$ cat src/rtl/checkout_ctrl.sv
// Checkout controller: latch a commodity selection, price it, collect coins, then vend or refund.
// Optional: define CHECKOUT_CHANGE_RETURN_EN to return overpayment as change during VEND.
module checkout_ctrl #(
  parameter int unsigned N  = 6,
  parameter logic [4:0]  P0 = 5'd2,
  parameter logic [4:0]  P1 = 5'd8,
  parameter logic [4:0]  P2 = 5'd3,
  parameter logic [4:0]  P3 = 5'd10,
  parameter logic [4:0]  P4 = 5'd4,
  parameter logic [4:0]  P5 = 5'd5
) (
  input  logic         clk,
  input  logic         rst_n,
  input  logic         sel_valid,
  input  logic [N-1:0] sel_mask,
  output logic         sel_ready,
  input  logic         coin_valid,
  input  logic [4:0]   coin_val,
  output logic         coin_ready,
  input  logic         cancel,
  output logic [7:0]   total,
  output logic [7:0]   paid,
  output logic         vend_valid,
  output logic [N-1:0] vend_mask,
  output logic         change_valid,
  output logic [7:0]   change
);

  typedef enum logic [2:0] {StIdle, StPrice, StPay, StVend, StRefund} state_e;

  state_e       state_q, state_d;
  logic [N-1:0] mask_q, mask_d;
  logic [7:0]   total_q, total_d;
  logic [7:0]   paid_q, paid_d;
  logic [7:0]   price_sum;
  logic [8:0]   paid_sum;

  // Slots beyond the six priced ones cost nothing.
  function automatic logic [7:0] price(input int unsigned j);
    case (j)
      0:       return {3'b000, P0};
      1:       return {3'b000, P1};
      2:       return {3'b000, P2};
      3:       return {3'b000, P3};
      4:       return {3'b000, P4};
      5:       return {3'b000, P5};
      default: return 8'd0;
    endcase
  endfunction

  always_comb begin
    price_sum = '0;
    for (int unsigned j = 0; j < N; j++) begin
      if (mask_q[j]) price_sum = price_sum + price(j);
    end
  end

  assign paid_sum = {1'b0, paid_q} + {4'b0000, coin_val};

  always_comb begin
    state_d = state_q;
    mask_d  = mask_q;
    total_d = total_q;
    paid_d  = paid_q;
    unique case (state_q)
      StIdle: begin
        if (sel_valid && (|sel_mask)) begin
          mask_d  = sel_mask;
          state_d = StPrice;
        end
      end
      StPrice: begin
        total_d = price_sum;
        state_d = StPay;
      end
      StPay: begin
        // Cancel wins over a coin offered in the same cycle.
        if (cancel) begin
          if (paid_q != 8'd0) begin
            state_d = StRefund;
          end else begin
            state_d = StIdle;
            mask_d  = '0;
            total_d = '0;
          end
        end else if (coin_valid) begin
          paid_d = paid_sum[8] ? 8'hff : paid_sum[7:0];
          if (paid_d >= total_q) state_d = StVend;
        end
      end
      StVend, StRefund: begin
        state_d = StIdle;
        mask_d  = '0;
        total_d = '0;
        paid_d  = '0;
      end
      default: begin
        state_d = StIdle;
        mask_d  = '0;
        total_d = '0;
        paid_d  = '0;
      end
    endcase
  end

  always_ff @(posedge clk or negedge rst_n) begin
    if (!rst_n) begin
      state_q <= StIdle;
      mask_q  <= '0;
      total_q <= '0;
      paid_q  <= '0;
    end else begin
      state_q <= state_d;
      mask_q  <= mask_d;
      total_q <= total_d;
      paid_q  <= paid_d;
    end
  end

  // Outputs depend on registered state only.
  always_comb begin
    sel_ready    = (state_q == StIdle);
    coin_ready   = (state_q == StPay);
    vend_valid   = (state_q == StVend);
    vend_mask    = (state_q == StVend) ? mask_q : '0;
    total        = total_q;
    paid         = paid_q;
    change_valid = 1'b0;
    change       = 8'd0;
    if (state_q == StRefund) begin
      change_valid = 1'b1;
      change       = paid_q;
    end
`ifdef CHECKOUT_CHANGE_RETURN_EN
    if ((state_q == StVend) && (paid_q > total_q)) begin
      change_valid = 1'b1;
      change       = paid_q - total_q;
    end
`endif
  end

endmodule

$ cat config.mk
export PLATFORM = asap7
export DESIGN_NAME = checkout_ctrl
export DESIGN_NICKNAME = d
export VERILOG_FILES = /design/src/rtl/checkout_ctrl.sv
export SDC_FILE = /design/constraint.sdc
export NUM_CORES = 1
export LEC_CHECK = 0
export BUFFER_PORTS_ARGS = -buffer_cell BUFx2_ASAP7_75t_R
export CAP_MARGIN = 10
export CORE_MARGIN = 1.2
export CORE_UTILIZATION = 56
export CORNER = TC
export DETAILED_ROUTE_END_ITERATION = 7
export MAX_ROUTING_LAYER = M5
export PLACE_DENSITY = 0.81
export SYNTH_ARGS = -nofsm -noshare
export SYNTH_HDL_FRONTEND = slang
export SYNTH_SLANG_ARGS = --single-unit
export TNS_END_PERCENT = 10
$ cat constraint.sdc
# times in ps, capacitances in fF
create_clock -name clk -period 565 [get_ports clk]
set_clock_uncertainty 20 [all_clocks]
set_input_delay 0 -clock clk [delete_from_list [all_inputs] [get_ports clk]]
set_output_delay 0 -clock clk [all_outputs]
set_load 5 [all_outputs]
==> impl_metrics.json, run 1 <==
{
  "ir_drop_mv": 2.39,
  "avgRoutedWirePerCell_um": 1.67,
  "cts-root-buf": "BUFx2",
  "crit_path_top_delay_cell": "DFFASRHQNx1",
  "regToRegSetupSlack_ps": 104,
  "timing.fmax_mhz": 2170,
  "cp.depth": 12,
  "period_share": 0.816,
  "drtIter0Drc": 69,
  "status": "complete, no violations",
  "numCtsBuffers": 3,
  "multi_input_area_um2": 17.2,
  "dp_cells": 345,
  "crit_buf_inv": 2,
  "path_cells": "INVx1 -> NAND2x1 -> FAx1 -> INVx1 -> FAx1 -> OR2x2 -> AO221x1 -> NAND3x1 -> AOI211x1 -> MAJx2 -> NAND2x1 -> OA21x2",
  "synth_top_area_cell": "DFFASRHQNx1",
  "io_pins": 50,
  "die_h_um": 9.64,
  "ys_warn_count": 1,
  "dpl_cell_area_um2": 33.8,
  "final_cells": 393,
  "worst-setup-path-type": "flop to flop",
  "fin_nets": 360,
  "grt_setup_unrepaired": "false",
  "cp_max_fo": 5,
  "final_cell_area_um2": 37.3,
  "critPathRequiredTime_ps": 582,
  "crit_family": "adder cells",
  "insertion_delay_ps": 51,
  "overflow": 0,
  "cp-end-kind": "flop",
  "regArea_um2": 8.72,
  "synth_cell_types": 38,
  "setup-violations-final": 0,
  "place.gp.congestion": 0.628,
  "port_buffers": 47,
  "cts_tree": "built",
  "post-route-util": 0.739,
  "ys.flop_type": "DFFASRHQNx1",
  "hpwl_um": 485,
  "initial_core_util": 0.582,
  "drv_slew": 0,
  "cts_buffer_depth": 2,
  "top_layer_used": "M5",
  "power.density_nw_per_um2": 9430,
  "crit_path_end": "state_q[0]$_DFFE_PN0P_",
  "arrival_ps": 477,
  "cts_resized": 0,
  "dr_wl_m3_um": 316,
  "finalHoldViolations": 0,
  "dr.pass1.iters": 4,
  "grt_pass1_vias": 2337,
  "cap_violations": 0,
  "ant_nets": 0,
  "n_fill_cell": 251,
  "die_w_um": 9.64,
  "start_kind": "flop",
  "grt_pass1_wl_um": 1070,
  "ff2ff_path_depth": 12,
  "period_needed_ps": 461,
  "synth_area_per_cell_um2": 0.122,
  "async_flop_share": 1.00,
  "core_area_um2": 50.4,
  "path_clk_slew_ps": 43,
  "slew_headroom": 0.679,
  "ys_seq_elements": 23,
  "grt_start_max_net_pins": 24,
  "clock_sink_count": 23,
  "setup_tns_ps": 0,
  "syn_to_final_growth_pct": 27.0,
  "wirelength_m2_um": 237,
  "hp-class": "input pin to flop",
  "r2r-end": "state_q[0]$_DFFE_PN0P_",
  "netlist.area_leader.share": 0.297,
  "cp_slowest_stage_delay_ps": 82,
  "track_usage": 0.116,
  "vias_per_cell": 6.62,
  "seq_area_frac_synth": 0.297,
  "synth_area_um2": 29.3,
  "syn_inst": 240,
  "via_count": 2601,
  "yosys-top-cells-area": "DFFASRHQNx1, AO21x1, INVx1, NOR2x1, AND3x1",
  "drive_gt1_frac": 0.408,
  "num_rows": 26,
  "route.m4.wl_um": 78,
  "drt_wl_total_um": 655,
  "setup.worst_path.start": "paid[0]$_DFFE_PN0P_",
  "cts_max_level": 1,
  "p_leak_nw": 28.4,
  "fp.dieArea_um2": 92.9,
  "diodes": 0,
  "worst_pin_slew_ps": 103,
  "drcViolationCount": 0,
  "reg2reg_from": "paid[0]$_DFFE_PN0P_"
}
repair_timing:
item                      CTS  global route
hold buffers               44             0
setup buffers               0             0
hold endpoints to repair   46             0
stage by stage:
step                power [mW]  setup WS [ps]  hold slack (ps)
CTS                      0.350            108            0.834
detailed placement       0.309            117            -1.03
global placement         0.307            126            -1.44
finish                   0.351            104             1.89
global route             0.367           89.2             2.20
floorplan                0.288            109            -41.2
worst min-delay path by stage:
| stage | start | slack, ps | cells past startpoint | to |
|---|---|---|---|---|
| after floorplan | rst_n | -41 | 0 | mask_q[0]$_DFFE_PN0P_ |
| after detailed placement | cancel | -1 | 2 | state_q[1]$_DFFE_PN0P_ |
| final | coin_val[1] | 2 | 5 | paid[1]$_DFFE_PN0P_ |
| after global routing | coin_val[1] | 2 | 5 | paid[1]$_DFFE_PN0P_ |
| after CTS | coin_val[1] | 0.8 | 5 | paid[1]$_DFFE_PN0P_ |
| after global placement | cancel | -1 | 2 | state_q[1]$_DFFE_PN0P_ |
worst register-to-register path, stage delays in order, from the launching register on:
cell,delay [ps]
DFFASRHQNx1,82
INVx1,23
NAND2x1,21
FAx1,33
INVx1,24
FAx1,30
OR2x2,34
AO221x1,34
NAND3x1,33
AOI211x1,38
MAJx2,42
NAND2x1,12
OA21x2,21
cell usage in the layout (no fill, tap or decap), types with 2 or more instances in the layout:
cell / instances
TIELOx1: 2
AND5x1: 2
OA211x2: 7
FAx1: 2
AND4x1: 3
MAJx2: 5
OA21x2: 7
XNOR2x2: 6
INVx1: 37
AO221x1: 2
OAI22x1: 7
AND2x2: 6
OR3x1: 9
OR5x1: 4
AOI21x1: 2
AOI221x1: 2
AO21x1: 23
INVx2: 2
AND3x1: 12
NOR2x1: 17
BUFx2: 94
XOR2x2: 2
DFFASRHQNx1: 23
OR2x2: 6
AO32x1: 4
TIEHIx1: 23
OR4x1: 5
NAND2x1: 9
OAI21x1: 9
state kept, by name, indices dropped and copies added, names as in the netlist:
signal,flops
paid,8
mask_q,6
total,6
state_q,3
report_power, final:
part / internal (mW) / total, mW / switching [mW]
Combinational: 0.113 / 0.239 / 0.126
Clock: 0.00642 / 0.0225 / 0.0161
Sequential: 0.0582 / 0.0894 / 0.0312
Total: 0.178 / 0.351 / 0.174
cells in the mapped netlist (2+ instances only):
library cell,number
AO221x1,2
XOR2x2,2
BUFx6f,4
INVx2,2
NAND2x1,9
OA21x2,7
AO32x1,4
AND3x1,12
BUFx2,13
AO21x1,23
OR5x1,4
AND4x1,3
AOI221x1,2
OAI21x1,9
NOR2x1,17
AOI21x1,2
OAI22x1,7
AND2x2,6
FAx1,2
AND5x1,2
MAJx2,5
OR4x1,5
XNOR2x2,6
OR2x2,6
INVx1,37
DFFASRHQNx1,23
OA211x2,7
OR3x1,9
final cells by class:
class | count | share of cell area
inverters | 40 | 0.0485
tie cells | 25 | 0.0293
clock inverters | 1 | 0.00235
flip-flops and latches | 23 | 0.234
multi-input cells | 158 | 0.461
well taps | 52 | 0.0407
repair buffers | 91 | 0.178
clock buffers | 3 | 0.00587
per-layer routing:
layer / track usage / vias to the layer above
M1: - / 993
M2: 0.210 / 1400
M3: 0.180 / 180
M4: 0.0239 / 28
M5: 0.0202 / 0
M6: - / 0
M7: - / -
logic make-up after synthesis:
family / share of synthesized area
other: 0.00298
AND/OR/NAND/NOR: 0.246
AO/OA/AOI/OAI: 0.254
XOR/XNOR: 0.0497
flip-flops: 0.297
buffers and inverters: 0.114
adder cells (fa/ha/maj): 0.0363
(Power assumes the default switching activity.)
==> run 2, diff against run 1 <==
==> constraint.sdc (replaced) <==
# times in ps, capacitances in fF
create_clock -name clk -period 470 [get_ports clk]
set_clock_uncertainty 20 [all_clocks]
set_input_delay 0 -clock clk [delete_from_list [all_inputs] [get_ports clk]]
set_output_delay 0 -clock clk [all_outputs]
set_load 5 [all_outputs]
==> impl_metrics.json, run 2 (synthesized netlist as in run 1, its figures left out) <==
{
  "path_clk_slew_ps": 42,
  "ir_drop_mv": 3.08,
  "grt_start_max_net_pins": 24,
  "avgRoutedWirePerCell_um": 1.68,
  "dr.pass1.iters": 4,
  "cp_slowest_stage_delay_ps": 67,
  "drcViolationCount": 0,
  "crit_path_end": "state_q[0]$_DFFE_PN0P_",
  "setup-violations-final": 0,
  "cts_setup_buffers": 0,
  "wirelength_m2_um": 224,
  "fin_nets": 359,
  "overflow": 0,
  "ant_nets": 0,
  "cp.depth": 12,
  "finalHoldViolations": 0,
  "arrival_ps": 454,
  "setup_tns_ps": 0,
  "netSwitchingPower_uw": 210,
  "final_cell_mix": "BUFx2, INVx1, AO21x1, DFFASRHQNx1, TIEHIx1",
  "setup.worst_path.start": "paid[0]$_DFFE_PN0P_",
  "cts_tree": "built",
  "seq_power_share": 0.253,
  "crit_family": "adder cells",
  "syn_to_final_growth_pct": 26.8,
  "power.density_nw_per_um2": 11400,
  "r2r-end": "state_q[0]$_DFFE_PN0P_",
  "cts-root-buf": "BUFx2",
  "cts_max_level": 1,
  "top_layer_used": "M5",
  "drv_slew": 0,
  "timing.fmax_mhz": 2310,
  "num_rows": 26,
  "worst-setup-path-type": "flop to flop",
  "period_share": 0.922,
  "cap_violations": 0,
  "worst_pin_slew_ps": 106,
  "largest_register_ffs": 8,
  "grt_pass1_wl_um": 1070,
  "hold_slack_ps": 1.26,
  "hp-class": "input pin to flop",
  "insertion_delay_ps": 52,
  "status": "complete, no violations",
  "grt_setup_unrepaired": "false",
  "regToRegSetupSlack_ps": 36,
  "track_usage": 0.117,
  "crit_buf_inv": 2,
  "route.m4.wl_um": 90,
  "grt_pass1_vias": 2321,
  "dr_wl_m3_um": 315,
  "cts_buffer_depth": 2,
  "p_leak_nw": 28.4,
  "port_buffers": 47,
  "diodes": 0,
  "fp.dieArea_um2": 92.9,
  "ff2ff_path_depth": 12,
  "clkPwrFrac": 0.065,
  "reg2reg_from": "paid[0]$_DFFE_PN0P_",
  "critPathRequiredTime_ps": 490,
  "io_pins": 50,
  "period_needed_ps": 434,
  "start_kind": "flop",
  "cp_max_fo": 5,
  "crit_path_top_delay_cell": "DFFASRHQNx1",
  "vias_per_cell": 6.55,
  "hpwl_um": 482,
  "drtIter0Drc": 69,
  "drive_gt1_frac": 0.406,
  "numCtsBuffers": 3,
  "core_area_um2": 50.4,
  "slew_headroom": 0.669,
  "via_count": 2568,
  "die_w_um": 9.64,
  "p_sw_frac": 0.495,
  "power.internal_uw": 213,
  "cp-end-kind": "flop",
  "die_h_um": 9.64,
  "initial_core_util": 0.582,
  "final_common_cell": "BUFx2",
  "drt_wl_total_um": 659,
  "clock_sink_count": 23,
  "place.gp.congestion": 0.614,
  "path_cells": "INVx1 -> NAND2x1 -> FAx1 -> INVx1 -> FAx1 -> AND2x2 -> AO221x1 -> NAND3x1 -> AOI211x1 -> MAJx2 -> NAND2x1 -> OA21x2",
  "combPwrFrac": 0.682
}
-- run 2: cell types whose count changed in the layout (fill, tap and decap cells not counted), sizes merged --
| cell | change |
|---|---|
| BUF | -1 |
-- run 2: what timing repair did --
action | CTS | global route
hold buffers | 42 | 0
hold endpoints to repair | 46 | 0
gates resized for setup | 0 | 0
-- run 2: layer usage --
metal	GRT usage	vias to the layer above
M7	-	-
M6	-	0
M3	0.180	207
M5	0.0202	0
M1	-	991
M2	0.209	1339
M4	0.0266	31
-- run 2: worst min path at each step --
stage	from	endpoint	slack (ps)	cells past startpoint
after floorplan	rst_n	mask_q[0]$_DFFE_PN0P_	-41	0
after global placement	cancel	state_q[1]$_DFFE_PN0P_	-1	2
final	coin_val[1]	paid[1]$_DFFE_PN0P_	1	5
after detailed placement	cancel	state_q[1]$_DFFE_PN0P_	-1	2
after global routing	coin_val[1]	paid[1]$_DFFE_PN0P_	2	5
after CTS	coin_val[1]	paid[1]$_DFFE_PN0P_	1	5
-- run 2: through the flow --
| stage | setup WS, ps | utilization | cells | area (um^2) | power, mW |
|---|---|---|---|---|---|
| final | 36.4 | 0.738 | 392 | 37.2 | 0.423 |
| after global routing | 19.2 | 0.738 | 392 | 37.2 | 0.440 |
| after CTS | 36.3 | 0.738 | 392 | 37.2 | 0.420 |
| after detailed placement | 41.9 | 0.671 | 346 | 33.8 | 0.372 |
| after global placement | 52.2 | 0.671 | 346 | 33.8 | 0.370 |
| after floorplan | 13.6 | - | 263 | 30.3 | 0.347 |
-- run 2: worst reg2reg max path: cells and delay by family (launching register included) --
kind                     cells  stage delay [ps]
adder cells (fa/ha/maj)      3              104
AND/OR/NAND/NOR              4               96
AO/OA/AOI/OAI                3               95
flip-flops                   1               67
buffers and inverters        2               42
-- run 2: area by class of cell --
cell class	instances	area, um^2
clock inverters	1	0.0875
flip-flops and latches	23	8.72
clock buffers	3	0.219
tie cells	25	1.09
multi-input cells	158	17.2
well taps	52	1.52
fillers	275	13.2
repair buffers	90	6.58
inverters	40	1.81
-- run 2: power groups by stage --
stage / sequential, mW / clock (mW) / combinational, mW
after floorplan: 0.0862 / 0 / 0.260
after global placement: 0.108 / 0 / 0.262
after detailed placement: 0.108 / 0 / 0.264
after CTS: 0.106 / 0.0269 / 0.286
after global routing: 0.109 / 0.0288 / 0.302
final: 0.107 / 0.0274 / 0.288
==> run 3, diff against run 2 <==
--- a/config.mk
+++ b/config.mk
@@ -7,7 +7,7 @@
 export LEC_CHECK = 0
 export BUFFER_PORTS_ARGS = -buffer_cell BUFx2_ASAP7_75t_R
 export CAP_MARGIN = 10
-export CORE_MARGIN = 1.2
+export CORE_MARGIN = 0.5
 export CORE_UTILIZATION = 56
 export CORNER = TC
 export DETAILED_ROUTE_END_ITERATION = 7
==> impl_metrics.json, run 3 (synthesized netlist as in run 1, its figures left out) <==
{
  "status": "complete, no violations",
  "die_h_um": 8.24,
  "finalHoldViolations": 0,
  "min_path_cells": 5,
  "period_share": 0.931,
  "insertion_delay_ps": 50,
  "timing.fmax_mhz": 2280,
  "grt_pass1_wl_um": 1030,
  "dr_wl_m3_um": 306,
  "start_kind": "flop",
  "period_needed_ps": 438,
  "track_usage": 0.153,
  "fp.dieArea_um2": 67.8,
  "io_pins": 50,
  "largest_register_ffs": 8,
  "overflow": 0,
  "drcViolationCount": 0,
  "final_common_cell": "BUFx2",
  "grt_pass1_vias": 2337,
  "via_count": 2568,
  "route.m4.wl_um": 76,
  "cts-root-buf": "BUFx2",
  "grt_setup_unrepaired": "false",
  "syn_to_final_growth_pct": 27.2,
  "core_area_um2": 50.4,
  "initial_core_util": 0.582,
  "dp_slack_ps": 39.6,
  "slew_headroom": 0.673,
  "hp-start": "coin_val[1]",
  "path_clk_slew_ps": 42,
  "setup-violations-final": 0,
  "cp_max_fo": 5,
  "arrival_ps": 457,
  "ir_drop_mv": 2.91,
  "final_cell_mix": "BUFx2, INVx1, AO21x1, DFFASRHQNx1, TIEHIx1",
  "p_leak_nw": 28.6,
  "place.gp.congestion": 0.625,
  "critPathRequiredTime_ps": 489,
  "cts_buffer_depth": 2,
  "cts_setup_buffers": 0,
  "cp-end-kind": "flop",
  "dr.pass1.iters": 4,
  "avgRoutedWirePerCell_um": 1.57,
  "cts_max_level": 1,
  "cap_violations": 0,
  "drtIter0Drc": 43,
  "total_power_uw": 428,
  "drv_slew": 0,
  "reg2reg_from": "paid[0]$_DFFE_PN0P_",
  "drt_wl_total_um": 616,
  "r2r-end": "state_q[0]$_DFFE_PN0P_",
  "worst-setup-path-type": "flop to flop",
  "cts_tree": "built",
  "drive_gt1_frac": 0.406,
  "ant_nets": 0,
  "regToRegSetupSlack_ps": 32,
  "hp-class": "input pin to flop",
  "numCtsBuffers": 3,
  "fin_ws_ps": 32.2,
  "setup.worst_path.start": "paid[0]$_DFFE_PN0P_",
  "diodes": 0,
  "clock_sink_count": 23,
  "worst_pin_slew_ps": 105,
  "setup_tns_ps": 0,
  "wirelength_m2_um": 213,
  "final_cell_area_um2": 37.3,
  "crit_path_end": "state_q[0]$_DFFE_PN0P_",
  "num_rows": 26,
  "port_buffers": 47,
  "die_w_um": 8.24,
  "grt_start_max_net_pins": 24,
  "ff2ff_path_depth": 12,
  "power.density_nw_per_um2": 11500,
  "fin_nets": 359,
  "hpwl_um": 442,
  "dpl_cell_area_um2": 33.8,
  "vias_per_cell": 6.55
}
-- run 3: what timing repair did --
action / in CTS / in global routing
resized for setup: 0 / 0
endpoints found under the hold margin: 46 / 0
hold buffers: 42 / 0
-- run 3: report_power, final --
| group | internal [mW] | switching (mW) | leakage [nW] |
|---|---|---|---|
| combinational | 0.136 | 0.152 | 24.6 |
| clock | 0.0155 | 0.0186 | 0.512 |
| sequential | 0.0700 | 0.0366 | 3.49 |
-- run 3: worst min path at each step --
stage	slack [ps]	end
CTS	2	paid[1]$_DFFE_PN0P_
finish	3	paid[1]$_DFFE_PN0P_
detailed placement	-1	state_q[1]$_DFFE_PN0P_
global placement	-2	state_q[1]$_DFFE_PN0P_
floorplan	-41	mask_q[0]$_DFFE_PN0P_
global route	2	paid[1]$_DFFE_PN0P_
-- run 3: metal layers --
metal	vias to the layer above	part of all wire	global-route usage
M7	-	0	-
M6	0	0	-
M5	0	0.031	0.0258
M4	27	0.12	0.0277
M3	177	0.50	0.232
M2	1373	0.35	0.289
M1	991	-	-
-- run 3: final cells by class --
| class | count | area, um^2 |
|---|---|---|
| timing repair buffer | 90 | 6.58 |
| tie | 25 | 1.09 |
| multi-input combinational | 158 | 17.2 |
| clock buffer | 4 | 0.423 |
| tap | 52 | 1.52 |
| fill | 277 | 13.1 |
| sequential | 23 | 8.72 |
| inverter | 40 | 1.81 |
-- run 3: worst max-delay path: stages, from the launching register on --
cell	delay (ps)
DFFASRHQNx1	68
INVx1	17
NAND2x1	20
FAx1	34
INVx1	25
FAx1	30
AND2x2	31
AO221x1	35
NAND3x1	32
AOI211x1	38
MAJx2	41
NAND2x1	13
OA21x2	21
-- run 3: stage by stage --
stage / cells / hold WS (ps) / utilization
after CTS: 392 / 1.62 / 0.740
after detailed placement: 346 / -1.10 / 0.671
after floorplan: 263 / -41.2 / -
final: 392 / 3.05 / 0.740
after global placement: 346 / -1.55 / 0.671
after global routing: 392 / 1.98 / 0.740
